===== src/rtl/wave_sequencer_pkg.sv =====
// Shared constants and types for the wave sequencer: state encoding,
// Q0.7 sample landmarks and default configuration widths.
package wave_sequencer_pkg;

  localparam int N_FRAC_DEF     = 7;
  localparam int PRESCALE_W_DEF = 16;
  localparam int BURST_W_DEF    = 8;
  localparam int SAMPLE_W_DEF   = N_FRAC_DEF + 1;

  localparam logic [SAMPLE_W_DEF-1:0] SAMPLE_MIN       = 8'h80;
  localparam logic [SAMPLE_W_DEF-1:0] SAMPLE_ONE       = 8'h7F;
  localparam logic [SAMPLE_W_DEF-1:0] SAMPLE_MINUS_ONE = 8'h81;

  typedef enum logic [1:0] {
    ST_IDLE     = 2'd0,
    ST_RUN      = 2'd1,
    ST_STOPPING = 2'd2
  } seq_state_t;

endpackage


===== src/rtl/wave_sequencer_strobe_prescaler.sv =====
// Reloadable down-counter that emits a tick whenever it reaches zero while enabled.
module wave_sequencer_strobe_prescaler #(
  parameter int W = 16
) (
  input  logic         clk_i,
  input  logic         rst_i,
  input  logic         load,
  input  logic         enable,
  input  logic [W-1:0] reload,
  output logic         tick
);

  logic [W-1:0] cnt_reg;

  assign tick = enable && (cnt_reg == '0);

  always_ff @(posedge clk_i) begin
    if (rst_i) begin
      cnt_reg <= '0;
    end else if (load) begin
      cnt_reg <= reload;
    end else if (enable) begin
      if (cnt_reg == '0) cnt_reg <= reload;
      else               cnt_reg <= cnt_reg - W'(1);
    end
  end

endmodule


===== src/rtl/wave_sequencer.sv =====
// Sequencing controller: paced sawtooth phase counter with double-buffered
// configuration that only changes at period boundaries.
module wave_sequencer
  import wave_sequencer_pkg::*;
#(
  parameter int N_FRAC     = N_FRAC_DEF,
  parameter int PRESCALE_W = PRESCALE_W_DEF,
  parameter int BURST_W    = BURST_W_DEF
) (
  input  logic                  clk_i,
  input  logic                  rst_i,
  input  logic                  start_i,
  input  logic                  stop_i,
  input  logic                  cfg_valid_i,
  output logic                  cfg_ready_o,
  input  logic [PRESCALE_W-1:0] cfg_prescale_i,
  input  logic [N_FRAC-1:0]     cfg_increment_i,
  input  logic [N_FRAC:0]       cfg_threshold_i,
  input  logic [BURST_W-1:0]    cfg_burst_len_i,
  output logic [N_FRAC:0]       counter_value_o,
  output logic                  counter_value_valid_strobe_o,
  output logic [N_FRAC:0]       threshold_o,
  output logic                  period_wrap_strobe_o,
  output logic                  done_strobe_o,
  output logic                  busy_o
);

  localparam int SW = N_FRAC + 1;
  localparam logic [SW-1:0] START_VAL = {1'b1, {N_FRAC{1'b0}}};

  seq_state_t state_reg, state_next;

  logic [PRESCALE_W-1:0] act_prescale_reg, pend_prescale_reg;
  logic [N_FRAC-1:0]     act_inc_reg, pend_inc_reg;
  logic [SW-1:0]         act_thr_reg, pend_thr_reg;
  logic [BURST_W-1:0]    act_burst_reg, pend_burst_reg;
  logic                  pend_valid_reg;

  logic [SW-1:0]      counter_reg;
  logic [BURST_W-1:0] period_cnt_reg;
  logic               strobe_reg, wrap_reg, done_reg;

  logic               tick, wrap, burst_end, go_start, cfg_fire;
  logic [SW-1:0]      counter_sum;
  logic [BURST_W-1:0] period_inc;

  wave_sequencer_strobe_prescaler #(.W(PRESCALE_W)) u_prescaler (
    .clk_i  (clk_i),
    .rst_i  (rst_i),
    .load   (go_start),
    .enable (state_reg != ST_IDLE),
    .reload (act_prescale_reg),
    .tick   (tick)
  );

  assign cfg_fire    = cfg_valid_i && !pend_valid_reg;
  assign counter_sum = counter_reg + {1'b0, act_inc_reg};
  // A period ends when the phase crosses from the top half back to the most negative value.
  assign wrap        = tick && !counter_reg[SW-1] && counter_sum[SW-1];
  assign period_inc  = period_cnt_reg + BURST_W'(1);
  assign burst_end   = (act_burst_reg != '0) && (period_inc == act_burst_reg);

  always_comb begin
    state_next = state_reg;
    go_start   = 1'b0;
    case (state_reg)
      ST_IDLE: begin
        if (start_i) begin
          state_next = ST_RUN;
          go_start   = 1'b1;
        end
      end
      ST_RUN: begin
        if (wrap && burst_end) state_next = ST_IDLE;
        else if (stop_i)       state_next = ST_STOPPING;
      end
      ST_STOPPING: begin
        if (wrap) state_next = ST_IDLE;
      end
      default: state_next = ST_IDLE;
    endcase
  end

  always_ff @(posedge clk_i) begin
    if (rst_i) begin
      state_reg      <= ST_IDLE;
      counter_reg    <= '0;
      period_cnt_reg <= '0;
      strobe_reg     <= 1'b0;
      wrap_reg       <= 1'b0;
      done_reg       <= 1'b0;
    end else begin
      state_reg  <= state_next;
      strobe_reg <= tick;
      wrap_reg   <= wrap;
      // Done trails the final wrap strobe by one cycle.
      done_reg   <= wrap_reg && (state_reg == ST_IDLE);
      if (go_start) begin
        counter_reg    <= START_VAL;
        period_cnt_reg <= '0;
      end else if (tick) begin
        counter_reg <= counter_sum;
        if (wrap && (period_cnt_reg != '1)) period_cnt_reg <= period_inc;
      end
    end
  end

  always_ff @(posedge clk_i) begin
    if (rst_i) begin
      act_prescale_reg  <= '0;
      act_inc_reg       <= N_FRAC'(1);
      act_thr_reg       <= '0;
      act_burst_reg     <= '0;
      pend_valid_reg    <= 1'b0;
      pend_prescale_reg <= '0;
      pend_inc_reg      <= '0;
      pend_thr_reg      <= '0;
      pend_burst_reg    <= '0;
    end else begin
      if (cfg_fire && (state_reg == ST_IDLE)) begin
        act_prescale_reg <= cfg_prescale_i;
        act_inc_reg      <= cfg_increment_i;
        act_thr_reg      <= cfg_threshold_i;
        act_burst_reg    <= cfg_burst_len_i;
      end else if (cfg_fire) begin
        pend_valid_reg    <= 1'b1;
        pend_prescale_reg <= cfg_prescale_i;
        pend_inc_reg      <= cfg_increment_i;
        pend_thr_reg      <= cfg_threshold_i;
        pend_burst_reg    <= cfg_burst_len_i;
      end
      if (wrap && pend_valid_reg) begin
        act_prescale_reg <= pend_prescale_reg;
        act_inc_reg      <= pend_inc_reg;
        act_thr_reg      <= pend_thr_reg;
        act_burst_reg    <= pend_burst_reg;
        pend_valid_reg   <= 1'b0;
      end
    end
  end

  assign cfg_ready_o                  = !pend_valid_reg;
  assign counter_value_o              = counter_reg;
  assign counter_value_valid_strobe_o = strobe_reg;
  assign threshold_o                  = act_thr_reg;
  assign period_wrap_strobe_o         = wrap_reg;
  assign done_strobe_o                = done_reg;
  assign busy_o                       = (state_reg != ST_IDLE);

endmodule


===== config.mk =====
export PLATFORM = asap7
export DESIGN_NAME = wave_sequencer
export DESIGN_NICKNAME = d
export VERILOG_FILES = /design/src/rtl/wave_sequencer_pkg.sv /design/src/rtl/wave_sequencer_strobe_prescaler.sv /design/src/rtl/wave_sequencer.sv
export SDC_FILE = /design/constraint.sdc
export NUM_CORES = 1
export LEC_CHECK = 0
export BUFFER_PORTS_ARGS = -buffer_cell BUFx4_ASAP7_75t_R
export CAP_MARGIN = 20
export CORE_UTILIZATION = 30
export CORNER = BC
export DETAILED_ROUTE_END_ITERATION = 7
export PLACE_DENSITY = 0.54
export SYNTH_ARGS = -nofsm -noshare
export SYNTH_HDL_FRONTEND = slang
export SYNTH_SLANG_ARGS = --single-unit

===== constraint.sdc =====
# times in ps, capacitances in fF
create_clock -name clk_i -period 375 [get_ports clk_i]
set_input_delay 37.5 -clock clk_i [delete_from_list [all_inputs] [get_ports clk_i]]
set_output_delay 37.5 -clock clk_i [all_outputs]
set_load 2 [all_outputs]

# Word level (Yosys, flattened, before mapping)
# Cells that the tools add are included.
# Widths: inputs -> output; s select.
[word_totals]
in_bits = 44
register_bits = 116
wordCells = 72
[classes]
n_mux = 20
addsub = 3
n_eq_ne = 7
n_bitwise = 1
n_reduce_logical = 24
[op_table]
columns = ["operator", "count"]
rows = [
  ["$mux 16", 5],
  ["$mux 8", 6],
  ["$logic_not 16->1", 1],
  ["$sub 16x1->16 const B", 1],
  ["$mux 7", 2],
  ["$logic_and 1x1->1", 10],
  ["$add 8x1->8 const B", 1],
  ["$add 8x7->8", 1],
  ["$eq 8x8->1", 1],
  ["$mux 2", 4],
  ["$ne 8x8->1 const B", 1],
  ["$reduce_bool 2->1", 4],
  ["$reduce_bool 8->1", 1],
  ["$pmux 2 s3", 1],
  ["$ne 2x2->1 const B", 2],
  ["$reduce_and 2->1", 2],
  ["$reduce_or 2->1", 2],
  ["$ne 3x3->1 const B", 1],
  ["$reduce_and 3->1", 1],
  ["$eq 2x1->1 const B", 1],
  ["$eq 2x2->1 const B", 1],
  ["$logic_not 1->1", 2],
  ["$logic_not 2->1", 1],
  ["$mux 1", 2],
  ["$not 1->1", 1],
]

# Logic depth before layout (Yosys ltp)
# Gate-level depths: netlist (run 1).
[depth]
depth_word = 7
depth_mapped = 13

# Modules after synthesis
# A second synthesis (run 1) with hierarchy kept.
[hier_totals]
cells_unflattened = 661
area_unflattened_um2 = 84.856
[by_module_without_submodules]
columns = ["module", "area_per_inst_um2", "n_inst", "seq_area_each_um2", "cells_per_inst"]
rows = [
  ["wave_sequencer", 68.774, 1, 29.160, 531],
  ["wave_sequencer_strobe_prescaler", 16.082, 1, 4.666, 130],
]

# Worst setup path after synthesis (run 1)
# OpenSTA, ideal clock, no wires.
[synth_path]
path_kind = "reg2reg"
from = "register counter_reg[0] (netlist: counter_value_o[0])"
to = "register act_burst_reg[6]"
n_path_buf = 2
t_required_ps = 359.9
setup_slack_ps = 84.4
setup_ps = 15.1
path_stages_with_launch = 14
arrival_time_ps = 275.5
path_cell_list = "DFFHQNx1 -> NOR2x1 -> FAx1 -> INVx1 -> FAx1 -> MAJx2 -> AOI221x1 -> OR3x1 -> AND5x2 -> AO21x2 -> BUFx6f -> BUFx6f -> NOR2x1 -> OA21x2"
[synth_via]
elab_chain_len = 4
[synth_lines]
columns = ["element", "line", "rtl"]
rows = [
  ["start, declared", "wave_sequencer.sv:39", "logic [SW-1:0] counter_reg;"],
  ["start signal, assigned", "wave_sequencer.sv:102", "counter_reg <= counter_sum;"],
  ["$add 8x7->8 *", "wave_sequencer.sv:57", "assign counter_sum = counter_reg + {1'b0, act_inc_reg};"],
  ["$logic_and 1x1->1 *", "wave_sequencer.sv:59", "assign wrap = tick && !counter_reg[SW-1] && counter_sum[SW-1];"],
  ["$logic_and 1x1->1 *", "wave_sequencer.sv:132", "if (wrap && pend_valid_reg) begin"],
  ["$mux 8 / $reduce_bool 2->1 (equally long branches)", "--", ""],
  ["end signal, assigned", "wave_sequencer.sv:124", "act_burst_reg <= cfg_burst_len_i;"],
  ["end signal, assigned", "wave_sequencer.sv:136", "act_burst_reg <= pend_burst_reg;"],
  ["end, declared", "wave_sequencer.sv:36", "logic [BURST_W-1:0] act_burst_reg, pend_burst_reg;"],
]
# Every way passes the cells marked *; elsewhere a longest branch is shown, timed or not.
# A chain may end at the register's enable or synchronous reset.

# Worst setup path after layout (run 1)
[layout_path]
from = "register act_inc_reg[0]"
to = "register act_prescale_reg[3]"
[layout_via]
elab_chain_len = 4
[layout_lines]
columns = ["element", "line", "rtl"]
rows = [
  ["start, declared", "wave_sequencer.sv:34", "logic [N_FRAC-1:0] act_inc_reg, pend_inc_reg;"],
  ["start signal, assigned", "wave_sequencer.sv:122", "act_inc_reg <= cfg_increment_i;"],
  ["start signal, assigned", "wave_sequencer.sv:134", "act_inc_reg <= pend_inc_reg;"],
  ["$add 8x7->8 *", "wave_sequencer.sv:57", ""],
  ["$logic_and 1x1->1 *", "wave_sequencer.sv:59", ""],
  ["$logic_and 1x1->1 *", "wave_sequencer.sv:132", ""],
  ["$mux 16 / $reduce_bool 2->1 (equally long branches)", "--", ""],
  ["end signal, assigned", "wave_sequencer.sv:121", "act_prescale_reg <= cfg_prescale_i;"],
  ["end signal, assigned", "wave_sequencer.sv:133", "act_prescale_reg <= pend_prescale_reg;"],
  ["end, declared", "wave_sequencer.sv:33", "logic [PRESCALE_W-1:0] act_prescale_reg, pend_prescale_reg;"],
]
# Marked as above.

==> impl_metrics.py, run 1 <==
metrics = {
    "finish": {
        "layout-drive-gt1-share_pct": 39.03,
        "nets": 778,
        "layout_common_cells": "DFFHQNx1 (116), INVx1 (83), BUFx4 (65), OA21x2 (54), NOR2x1 (53)",
        "layout_commonest_cell": "DFFHQNx1",
        "antenna_cells": 0,
        "areaGrowthSynthToFinish_pct": 19.24,
        "utilization_pct": 36.28,
    },
    "drt": {
        "antenna_left": 0,
        "viasPerCell": 6.927,
        "finalWirelength_um": 1708,
        "drt_iter0_drc": 136,
        "first_pass_iters": 4,
        "dr_total_vias": 5992,
        "wl_m2_um": 807,
        "m4_wirelength_um": 130,
        "drc": 0,
        "routedWlPerCell_um": 1.975,
        "wl_m3_um": 717,
    },
    "synthesis": {
        "synthSimpleGateAreaFrac_pct": 19.57,
        "synth.cell_area_um2": 83.35,
        "async_reset_ff_share_pct": 0,
        "syn_avg_cell_area_um2": 0.1286,
        "synth-main-ff-cell": "DFFHQNx1",
        "yosys_warnings": 1,
        "synthAdderAreaFrac_pct": 1.294,
        "ys_types": 32,
        "ys_ff_latch": 116,
        "synth-compound-area-share_pct": 26.39,
        "syn_nets": 696,
        "yosysSeqAreaShare_pct": 40.58,
        "synth-xor-area-share_pct": 3.271,
        "synth_comb_area_leader": "compound AO/OA/AOI/OAI gates",
        "synth_cells": 648,
    },
    "placement": {
        "gp_congestion": 0.5485,
        "dp_hpwl_um": 1166,
        "pre_cts_ws_ps": 44.50,
        "io_buffer_count": 64,
    },
    "sta": {
        "max_freq_mhz": 2984,
        "fin_skew_ps": 7.437,
        "setup_tns_ps": 0,
        "slew_viol_final": 0,
        "worst_slew_pin_slew_ps": 131.3,
        "min_period_ps": 335.1,
        "timing.final.ws_setup_ps": 39.87,
        "finalHoldViolCount": 0,
        "finalSetupViolations": 0,
        "rsz0062_at_grt": "false",
        "slew_headroom_pct": 58.96,
        "fin_crit_sh_pct": 89.37,
    },
    "clocking": {
        "numCtsBuffers": 17,
        "ctsResizeCount": 0,
        "cts_max_path_buffers": 2,
        "cts_tree": "built",
        "cts.clk_slew.worst_paths_ps": 10,
        "htreeDepth": 4,
        "clock_latency_ps": 64,
        "root_buffer": "BUFx4",
        "clock-sinks": 116,
    },
    "setup_path": {
        "crit_fanout": 39,
        "reg2regPathDepth": 12,
        "worstSetupStartpoint": "act_inc_reg[0]",
        "path_class": "reg -> reg",
        "start_kind": "register",
        "worstPathArrival_ps": 388,
        "r2r_start": "act_inc_reg[0]",
        "setup.worst_path.end_class": "register",
        "critical_path_required_ps": 428,
    },
    "global_route": {
        "grt_max_degree": 52,
        "grt_pass1_vias": 5538,
        "top_usage_layer": "M2",
        "m3_usage_pct": 10.14,
        "grt_pass1_wl_um": 2721,
        "grt_util_m4_pct": 2.152,
        "grt_overflow": 0,
        "grt_use_m2_pct": 15.69,
        "grt_usage_pct": 6.066,
    },
    "worst_hold_path": {
        "hold_depth": 2,
        "hold_class": "in -> reg",
        "hp-start": "cfg_increment_i[0]",
    },
    "floorplanning": {
        "ioPinCount": 65,
        "num_rows": 61,
        "coreArea_um2": 273.9,
        "die_h_um": 18.67,
        "die_width_um": 18.67,
        "fp.dieArea_um2": 348.5,
        "start_util_pct": 30.43,
    },
    "status": {
        "outcome": "finished clean",
    },
    "power": {
        "vdd_drop_max_mv": 4.033,
        "leakagePower_nw": 62.39,
        "pwr-share-seq_pct": 35.1,
        "powerDensity_nw_per_um2": 18450,
        "clkPwrFrac_pct": 33.8,
        "swShare_pct": 29.40,
        "switching_power_w": 0.0005390,
        "p_comb_share_pct": 31.1,
        "intPower_w": 0.001294,
    },
    "run": {
        "cap_viol_max_count": 0,
    },
}
## cell usage after synthesis, types with 6 or more instances
master | n | area share [%]
AND2x2 | 9 | 0.94
NAND2x1 | 48 | 5.0
AND4x1 | 12 | 1.5
AOI21x1 | 16 | 2.2
BUFx2 | 40 | 3.5
DFFHQNx1 | 116 | 41
AO21x1 | 26 | 2.7
AO32x1 | 38 | 5.3
OA21x2 | 54 | 6.6
NOR2x1 | 53 | 5.6
OAI21x1 | 10 | 1.4
OA211x2 | 51 | 7.1
OR2x2 | 8 | 0.84
XNOR2x2 | 13 | 2.5
BUFx3 | 6 | 0.63
INVx1 | 84 | 4.4
OR3x1 | 21 | 2.2
AND3x1 | 19 | 2.0
## layout make-up
class / instances / area, um2
clock buffer: 28 / 5.584
clock inverter: 4 / 0.2916
fill: 1277 / 174.5
inverter: 84 / 3.689
multi-input combinational: 400 / 42.14
sequential: 116 / 33.83
tap: 122 / 3.558
timing repair buffer: 111 / 10.31
## critical path: stages, from the launching register on
cell      delay, ps
DFFHQNx1         49
NOR2x1           15
FAx1             18
INVx1            12
FAx1             28
MAJx2            26
AOI221x1         10
OR3x1            28
AND5x2           32
AO21x2           27
BUFx6f           25
NOR2x1           16
OA21x2           18
## worst paths after layout
check,end,slack [ps]
max,act_prescale_reg[3],40
min,pend_inc_reg[0],4
min reg2reg,done_strobe_o,42
max reg2reg,act_prescale_reg[3],40
## timing repair
action | in CTS | in global routing
endpoints found under the hold margin | 23 | 21
hold buffers | 18 | 21
setup buffers | 0 | 0
## metrics by stage
stage          power, W  cells  instance area, um2  hold WS, ps
5_1_grt        0.001885    865               99.39       0.1272
3_3_place_gp   0.001202    793               90.53        41.66
4_1_cts        0.001836    844               97.86        1.111
6_report       0.001833    865               99.39        4.059
3_5_place_dp   0.001215    794               90.67        42.07
2_1_floorplan  0.001153    648               83.35        40.20
## routing by layer
metal	vias up	share of wire, %
M7	-	0
M6	0	0
M5	0	3.0
M4	49	7.6
M3	293	42
M2	3260	47
M1	2390	-
## power by group through the flow
stage / sequential (W) / combinational [W] / clock, W
after floorplan: 0.000649 / 0.000504 / 0
after global placement: 0.000656 / 0.000546 / 0
after detailed placement: 0.000657 / 0.000558 / 0
after CTS: 0.000644 / 0.000565 / 0.000627
after global routing: 0.000648 / 0.000593 / 0.000644
final: 0.000644 / 0.000569 / 0.000620
## logic make-up after synthesis
family          Yosys count
compound gates          200
buf+inv                 132
xor+xnor                 17
simple gates            177
flops                   116
fa+ha+maj                 6
Power figures use the tool's default switching activity.
==> run 2: changes to the inputs <==
--- a/config.mk
+++ b/config.mk
@@ -9,2 +9,3 @@
 export CAP_MARGIN = 20
+export CORE_ASPECT_RATIO = 0.6
 export CORE_UTILIZATION = 30
@@ -13,2 +14,3 @@
 export PLACE_DENSITY = 0.54
+export SKIP_CTS_REPAIR_TIMING = 1
 export SYNTH_ARGS = -nofsm -noshare
==> constraint.sdc (replaced) <==
# times in ps, capacitances in fF
create_clock -name clk_i -period 375 [get_ports clk_i]
set_input_delay 0 -clock clk_i [delete_from_list [all_inputs] [get_ports clk_i]]
set_output_delay 0 -clock clk_i [all_outputs]
set_load 2 [all_outputs]
==> impl_metrics.py, run 2 (synthesis gave the netlist of run 1 again) <==
metrics = {
    "worst_hold_path": {
        "hold_depth": 5,
        "hold_class": "in -> reg",
        "hp-start": "cfg_prescale_i[2]",
        "whs_endpoint": "act_prescale_reg[2]",
    },
    "clocking": {
        "cts_max_path_buffers": 2,
        "clock_latency_ps": 59,
        "root_buffer": "BUFx8",
        "htreeDepth": 4,
        "numCtsBuffers": 17,
        "cts_tree": "built",
        "clock-sinks": 116,
        "cts.clk_slew.worst_paths_ps": 10,
    },
    "drt": {
        "dr_total_vias": 6597,
        "finalWirelength_um": 1917,
        "drt_iter0_drc": 199,
        "drc": 0,
        "antenna_left": 0,
        "routedWlPerCell_um": 2.005,
        "viasPerCell": 6.901,
        "first_pass_iters": 3,
    },
    "status": {
        "outcome": "finished clean",
    },
    "sta": {
        "slew_viol_final": 0,
        "finalHoldViolCount": 0,
        "fin_crit_sh_pct": 90.40,
        "finalSetupViolations": 0,
        "max_freq_mhz": 2950,
        "min_period_ps": 339.0,
        "rsz0062_at_grt": "false",
        "worst_slew_pin_slew_ps": 164.1,
        "hold_slack_ps": 1.882,
        "fin_skew_ps": 5.256,
        "slew_headroom_pct": 48.71,
        "setup_tns_ps": 0,
    },
    "power": {
        "vdd_drop_max_mv": 5.328,
        "leakagePower_nw": 69.61,
        "powerDensity_nw_per_um2": 18610,
    },
    "floorplanning": {
        "die_h_um": 14.91,
        "num_rows": 47,
        "die_width_um": 23.52,
        "ioPinCount": 65,
        "coreArea_um2": 272.7,
        "fp.dieArea_um2": 350.7,
        "start_util_pct": 30.56,
    },
    "setup_path": {
        "worstSetupStartpoint": "counter_value_o[0]",
        "setup.worst_path.end_class": "register",
        "crit_fanout": 47,
        "rrSetupSlack_ps": 36,
        "worstPathArrival_ps": 386,
        "start_kind": "register",
        "path_class": "reg -> reg",
        "reg2reg_to": "period_cnt_reg[0]",
        "critical_path_required_ps": 422,
        "reg2regPathDepth": 12,
        "r2r_start": "counter_value_o[0]",
    },
    "global_route": {
        "grt_usage_pct": 6.486,
        "grt_max_degree": 58,
        "grt_overflow": 0,
        "grt_pass1_wl_um": 2904,
        "grt_pass1_vias": 5497,
    },
    "finish": {
        "multi_input_area_um2": 42.14,
        "antenna_cells": 0,
        "layout_common_cells": "BUFx2 (156), DFFHQNx1 (116), INVx1 (83), BUFx4 (64), OA21x2 (54)",
        "nFillCells": 1318,
        "areaGrowthSynthToFinish_pct": 30.40,
        "layout_commonest_cell": "BUFx2",
        "nets": 897,
        "layout-drive-gt1-share_pct": 47.45,
        "area.sequential_um2": 33.83,
    },
    "placement": {
        "io_buffer_count": 64,
        "gp_congestion": 0.5414,
        "dp_hpwl_um": 1226,
    },
    "run": {
        "cap_viol_max_count": 0,
    },
}
==> run 2: cell count changes in the layout (fill, tap and decap cells not counted) <==
cell and change:
BUFx16f +16, INVx5 +2, BUFx24 -1, BUFx10 -16
BUFx12 -3, BUFx2 +113, BUFx8 +1, BUFx4f +4
INVx6 +2, BUFx4 -1, BUFx3 +2
==> run 2: where the power goes <==
part / internal, W / switching (W) / leakage, nW
Clock: 0.000505 / 0.000255 / 7.05
Sequential: 0.000580 / 0.0000648 / 18.9
Combinational: 0.000332 / 0.000286 / 43.7
==> run 2: final cells by class <==
class | instances | area share [%]
clock buffers | 24 | 6.036
clock inverters | 8 | 0.6707
inverters | 84 | 3.394
multi-input cells | 400 | 38.77
flip-flops and latches | 116 | 31.12
well taps | 94 | 2.522
repair buffers | 230 | 17.49
==> run 2: worst max-delay path: stages, from the launching register on <==
cell	delay, ps
DFFHQNx1	48
NOR2x1	17
FAx1	18
INVx1	12
FAx1	28
MAJx2	25
AOI221x1	10
OR3x1	28
AND5x2	21
BUFx3	37
NAND2x1	38
XNOR2x2	28
AND2x2	14
==> run 2: metal layers <==
layer / global-route usage [%] / vias to the layer above / wire length [um]
M1: - / 2628 / -
M7: 0 / - / 0
M6: 0 / 0 / 0
M2: 17.17 / 3589 / 930
M3: 9.594 / 333 / 763
M4: 4.021 / 47 / 189
M5: 1.473 / 0 / 34
==> run 2: how the worst max path moves through the flow <==
stage                        end  slack [ps]  cells past startpoint
2_1_floorplan   act_burst_reg[6]          84                     13
4_1_cts        period_cnt_reg[0]          38                     12
3_5_place_dp   period_cnt_reg[0]          36                     12
3_3_place_gp   period_cnt_reg[0]          40                     12
6_report       period_cnt_reg[0]          36                     12
5_1_grt        period_cnt_reg[0]          22                     12
==> run 2: per-stage QoR <==
| stage | total power [W] | util [%] | area [um2] | worst slack [ps] | cells |
|---|---|---|---|---|---|
| 2_1_floorplan | 0.001153 | - | 83.35 | 84.43 | 648 |
| 3_3_place_gp | 0.001214 | 32.96 | 89.89 | 40.09 | 767 |
| 3_5_place_dp | 0.001224 | 33.01 | 90.03 | 35.87 | 768 |
| 4_1_cts | 0.001984 | 35.68 | 97.32 | 37.75 | 800 |
| 5_1_grt | 0.002082 | 39.85 | 108.7 | 21.74 | 956 |
| 6_report | 0.002023 | 39.85 | 108.7 | 35.99 | 956 |
==> run 3: changes to the inputs <==
- BUFFER_PORTS_ARGS: -buffer_cell BUFx4_ASAP7_75t_R -> not set
- DONT_BUFFER_PORTS: not set -> 1
- PLACE_DENSITY: 0.54 -> 0.52
- SYNTH_HIERARCHICAL: not set -> 1
- SYNTH_MINIMUM_KEEP_SIZE: not set -> 0
==> impl_metrics.py, run 3 <==
metrics = {
    "clocking": {
        "clock-sinks": 116,
        "cts_max_path_buffers": 2,
        "clock_latency_ps": 59,
        "htreeDepth": 4,
        "cts_tree": "built",
        "numCtsBuffers": 17,
        "cts.clk_slew.worst_paths_ps": 9,
        "root_buffer": "BUFx8",
    },
    "worst_hold_path": {
        "hold_class": "in -> reg",
        "hold_depth": 3,
    },
    "floorplanning": {
        "die_h_um": 15.03,
        "ioPinCount": 65,
        "coreArea_um2": 274.8,
        "fp.dieArea_um2": 356.3,
        "num_rows": 47,
        "die_width_um": 23.71,
        "start_util_pct": 30.88,
    },
    "finish": {
        "layout_common_cells": "BUFx2 (154), DFFHQNx1 (116), NOR2x1 (90), INVx1 (61), AO21x1 (58)",
        "antenna_cells": 0,
        "layout-drive-gt1-share_pct": 41.23,
        "nets": 845,
        "layout_commonest_cell": "BUFx2",
        "final_cells": 904,
        "areaGrowthSynthToFinish_pct": 22.42,
    },
    "drt": {
        "dr_total_vias": 6401,
        "first_pass_iters": 4,
        "finalWirelength_um": 1924,
        "viasPerCell": 7.081,
        "antenna_left": 0,
        "routedWlPerCell_um": 2.128,
        "drc": 0,
        "drt_iter0_drc": 191,
    },
    "global_route": {
        "grt_usage_pct": 6.342,
        "grt_pass1_wl_um": 2804,
        "grt_max_degree": 84,
        "grt_overflow": 0,
        "grt_pass1_vias": 5101,
    },
    "power": {
        "leakagePower_nw": 66.31,
        "total_power_w": 0.001857,
        "powerDensity_nw_per_um2": 17880,
        "intPower_w": 0.001352,
        "swShare_pct": 27.19,
        "switching_power_w": 0.0005050,
        "p_comb_share_pct": 23.6,
        "clkPwrFrac_pct": 43.9,
        "vdd_drop_max_mv": 8.363,
        "pwr-share-seq_pct": 32.5,
    },
    "sta": {
        "min_period_ps": 365.6,
        "finalHoldViolCount": 51,
        "finalSetupViolations": 0,
        "slew_viol_final": 0,
        "worst_slew_pin_slew_ps": 210.2,
        "timing.final.ws_setup_ps": 9.445,
        "fin_skew_ps": 4.519,
        "setup_tns_ps": 0,
        "fin_crit_sh_pct": 97.48,
        "rsz0062_at_grt": "false",
        "max_freq_mhz": 2736,
        "hold_slack_ps": -27.20,
        "slew_headroom_pct": 34.32,
    },
    "synthesis": {
        "synth_cells": 661,
        "synthMostInstantiatedCell": "DFFHQNx1",
        "ys_ff_latch": 116,
        "synth_area_leaders": "DFFHQNx1 (40%), NOR2x1 (9.3%), OA211x2 (6.3%)",
        "synth_common_cells": "DFFHQNx1 (116), NOR2x1 (90), INVx1 (62)",
        "synth.cell_area_um2": 84.86,
        "syn_avg_cell_area_um2": 0.1284,
        "async_reset_ff_share_pct": 0,
        "synth_top_cell_by_area": "DFFHQNx1",
        "ys_types": 41,
        "yosysSeqAreaShare_pct": 39.86,
        "yosysTopAreaCellShare_pct": 39.86,
        "synth-main-ff-cell": "DFFHQNx1",
        "yosys_warnings": 33,
        "syn_nets": 709,
    },
    "status": {
        "outcome": "finished with violations",
        "violations": "hold timing",
    },
    "placement": {
        "pre_cts_ws_ps": 21.95,
        "gp_congestion": 0.5529,
        "placed_cells": 719,
        "io_buffer_count": 0,
        "dp_hpwl_um": 1223,
    },
    "setup_path": {
        "worstPathArrival_ps": 413,
        "path_class": "reg -> reg",
        "start_kind": "register",
        "reg2regPathDepth": 12,
        "setup.worst_path.end_class": "register",
        "crit_fanout": 25,
        "critical_path_required_ps": 422,
    },
    "run": {
        "cap_viol_max_count": 0,
    },
}
## run 3: cell count changes after synthesis, moves of 5 or more
cell and change:
NOR2x1 +37, AO21x1 +33, AO32x1 -32, INVx1 -22, AOI21x1 -8, OA21x2 -8
OR3x1 -8, OR4x1 +7, NAND2x1 +6, AND3x1 +5, AND4x1 -5, OA211x2 -5
XNOR2x2 -5
## run 3: path summary, 6_finish.rpt
check,from,to,slack (ps)
worst max register to register,u_prescaler/cnt_reg[3],threshold_o[1],9
worst min-delay path,cfg_prescale_i[9],act_prescale_reg[9],-27
worst max-delay path,u_prescaler/cnt_reg[3],threshold_o[1],9
worst min register to register,period_wrap_strobe_o,done_strobe_o,44
## run 3: per-stage QoR
step	area, um2	util [%]	hold WS [ps]
floorplan	84.86	-	-3.600
global placement	84.86	30.88	-1.855
detailed placement	84.86	30.88	-2.092
CTS	92.73	33.75	-63.06
global route	103.9	37.80	-29.28
finish	103.9	37.80	-27.20
## run 3: per-layer routing
metal	GRT usage [%]	routed length, um	vias up
M1	-	-	2504
M2	15.43	868	3506
M3	9.894	813	348
M4	4.377	200	43
M5	1.815	42	0
M6	0	0	0
M7	0	0	-
## run 3: critical path: stages, from the launching register on
cell	delay, ps
DFFHQNx1	51
AND4x1	35
AND4x2	36
AND3x1	26
AND2x2	18
INVx1	15
OR3x1	30
OR4x2	38
BUFx3	33
NOR2x1	15
AO21x1	14
BUFx2	13
OA21x2	15
## run 3: area by class of cell
cell class / instances / area, um2
inverters: 62 / 2.726
repair buffers: 166 / 12.41
fillers: 1286 / 170.9
clock inverters: 3 / 0.2187
well taps: 94 / 2.741
flip-flops and latches: 116 / 33.83
multi-input cells: 434 / 44.31
clock buffers: 29 / 7.655
## run 3: logic make-up (layout without fill, tap and decap cells)
kind of cell,Yosys count,count (layout),synth area share [%]
simple gates,222,222,24.02
compound gates,191,191,24.02
fa+ha+maj,6,6,1.271
buf+inv,111,260,7.955
xor+xnor,15,15,2.869
flops,116,116,39.86
## run 3: power by group through the flow
| stage | clock (W) | sequential (W) | combinational (W) |
|---|---|---|---|
| after floorplan | 0 | 0.000608 | 0.000371 |
| after global placement | 0 | 0.000613 | 0.000385 |
| after detailed placement | 0 | 0.000614 | 0.000387 |
| after CTS | 0.000824 | 0.000603 | 0.000389 |
| after global routing | 0.000841 | 0.000605 | 0.000457 |
| final | 0.000816 | 0.000603 | 0.000438 |
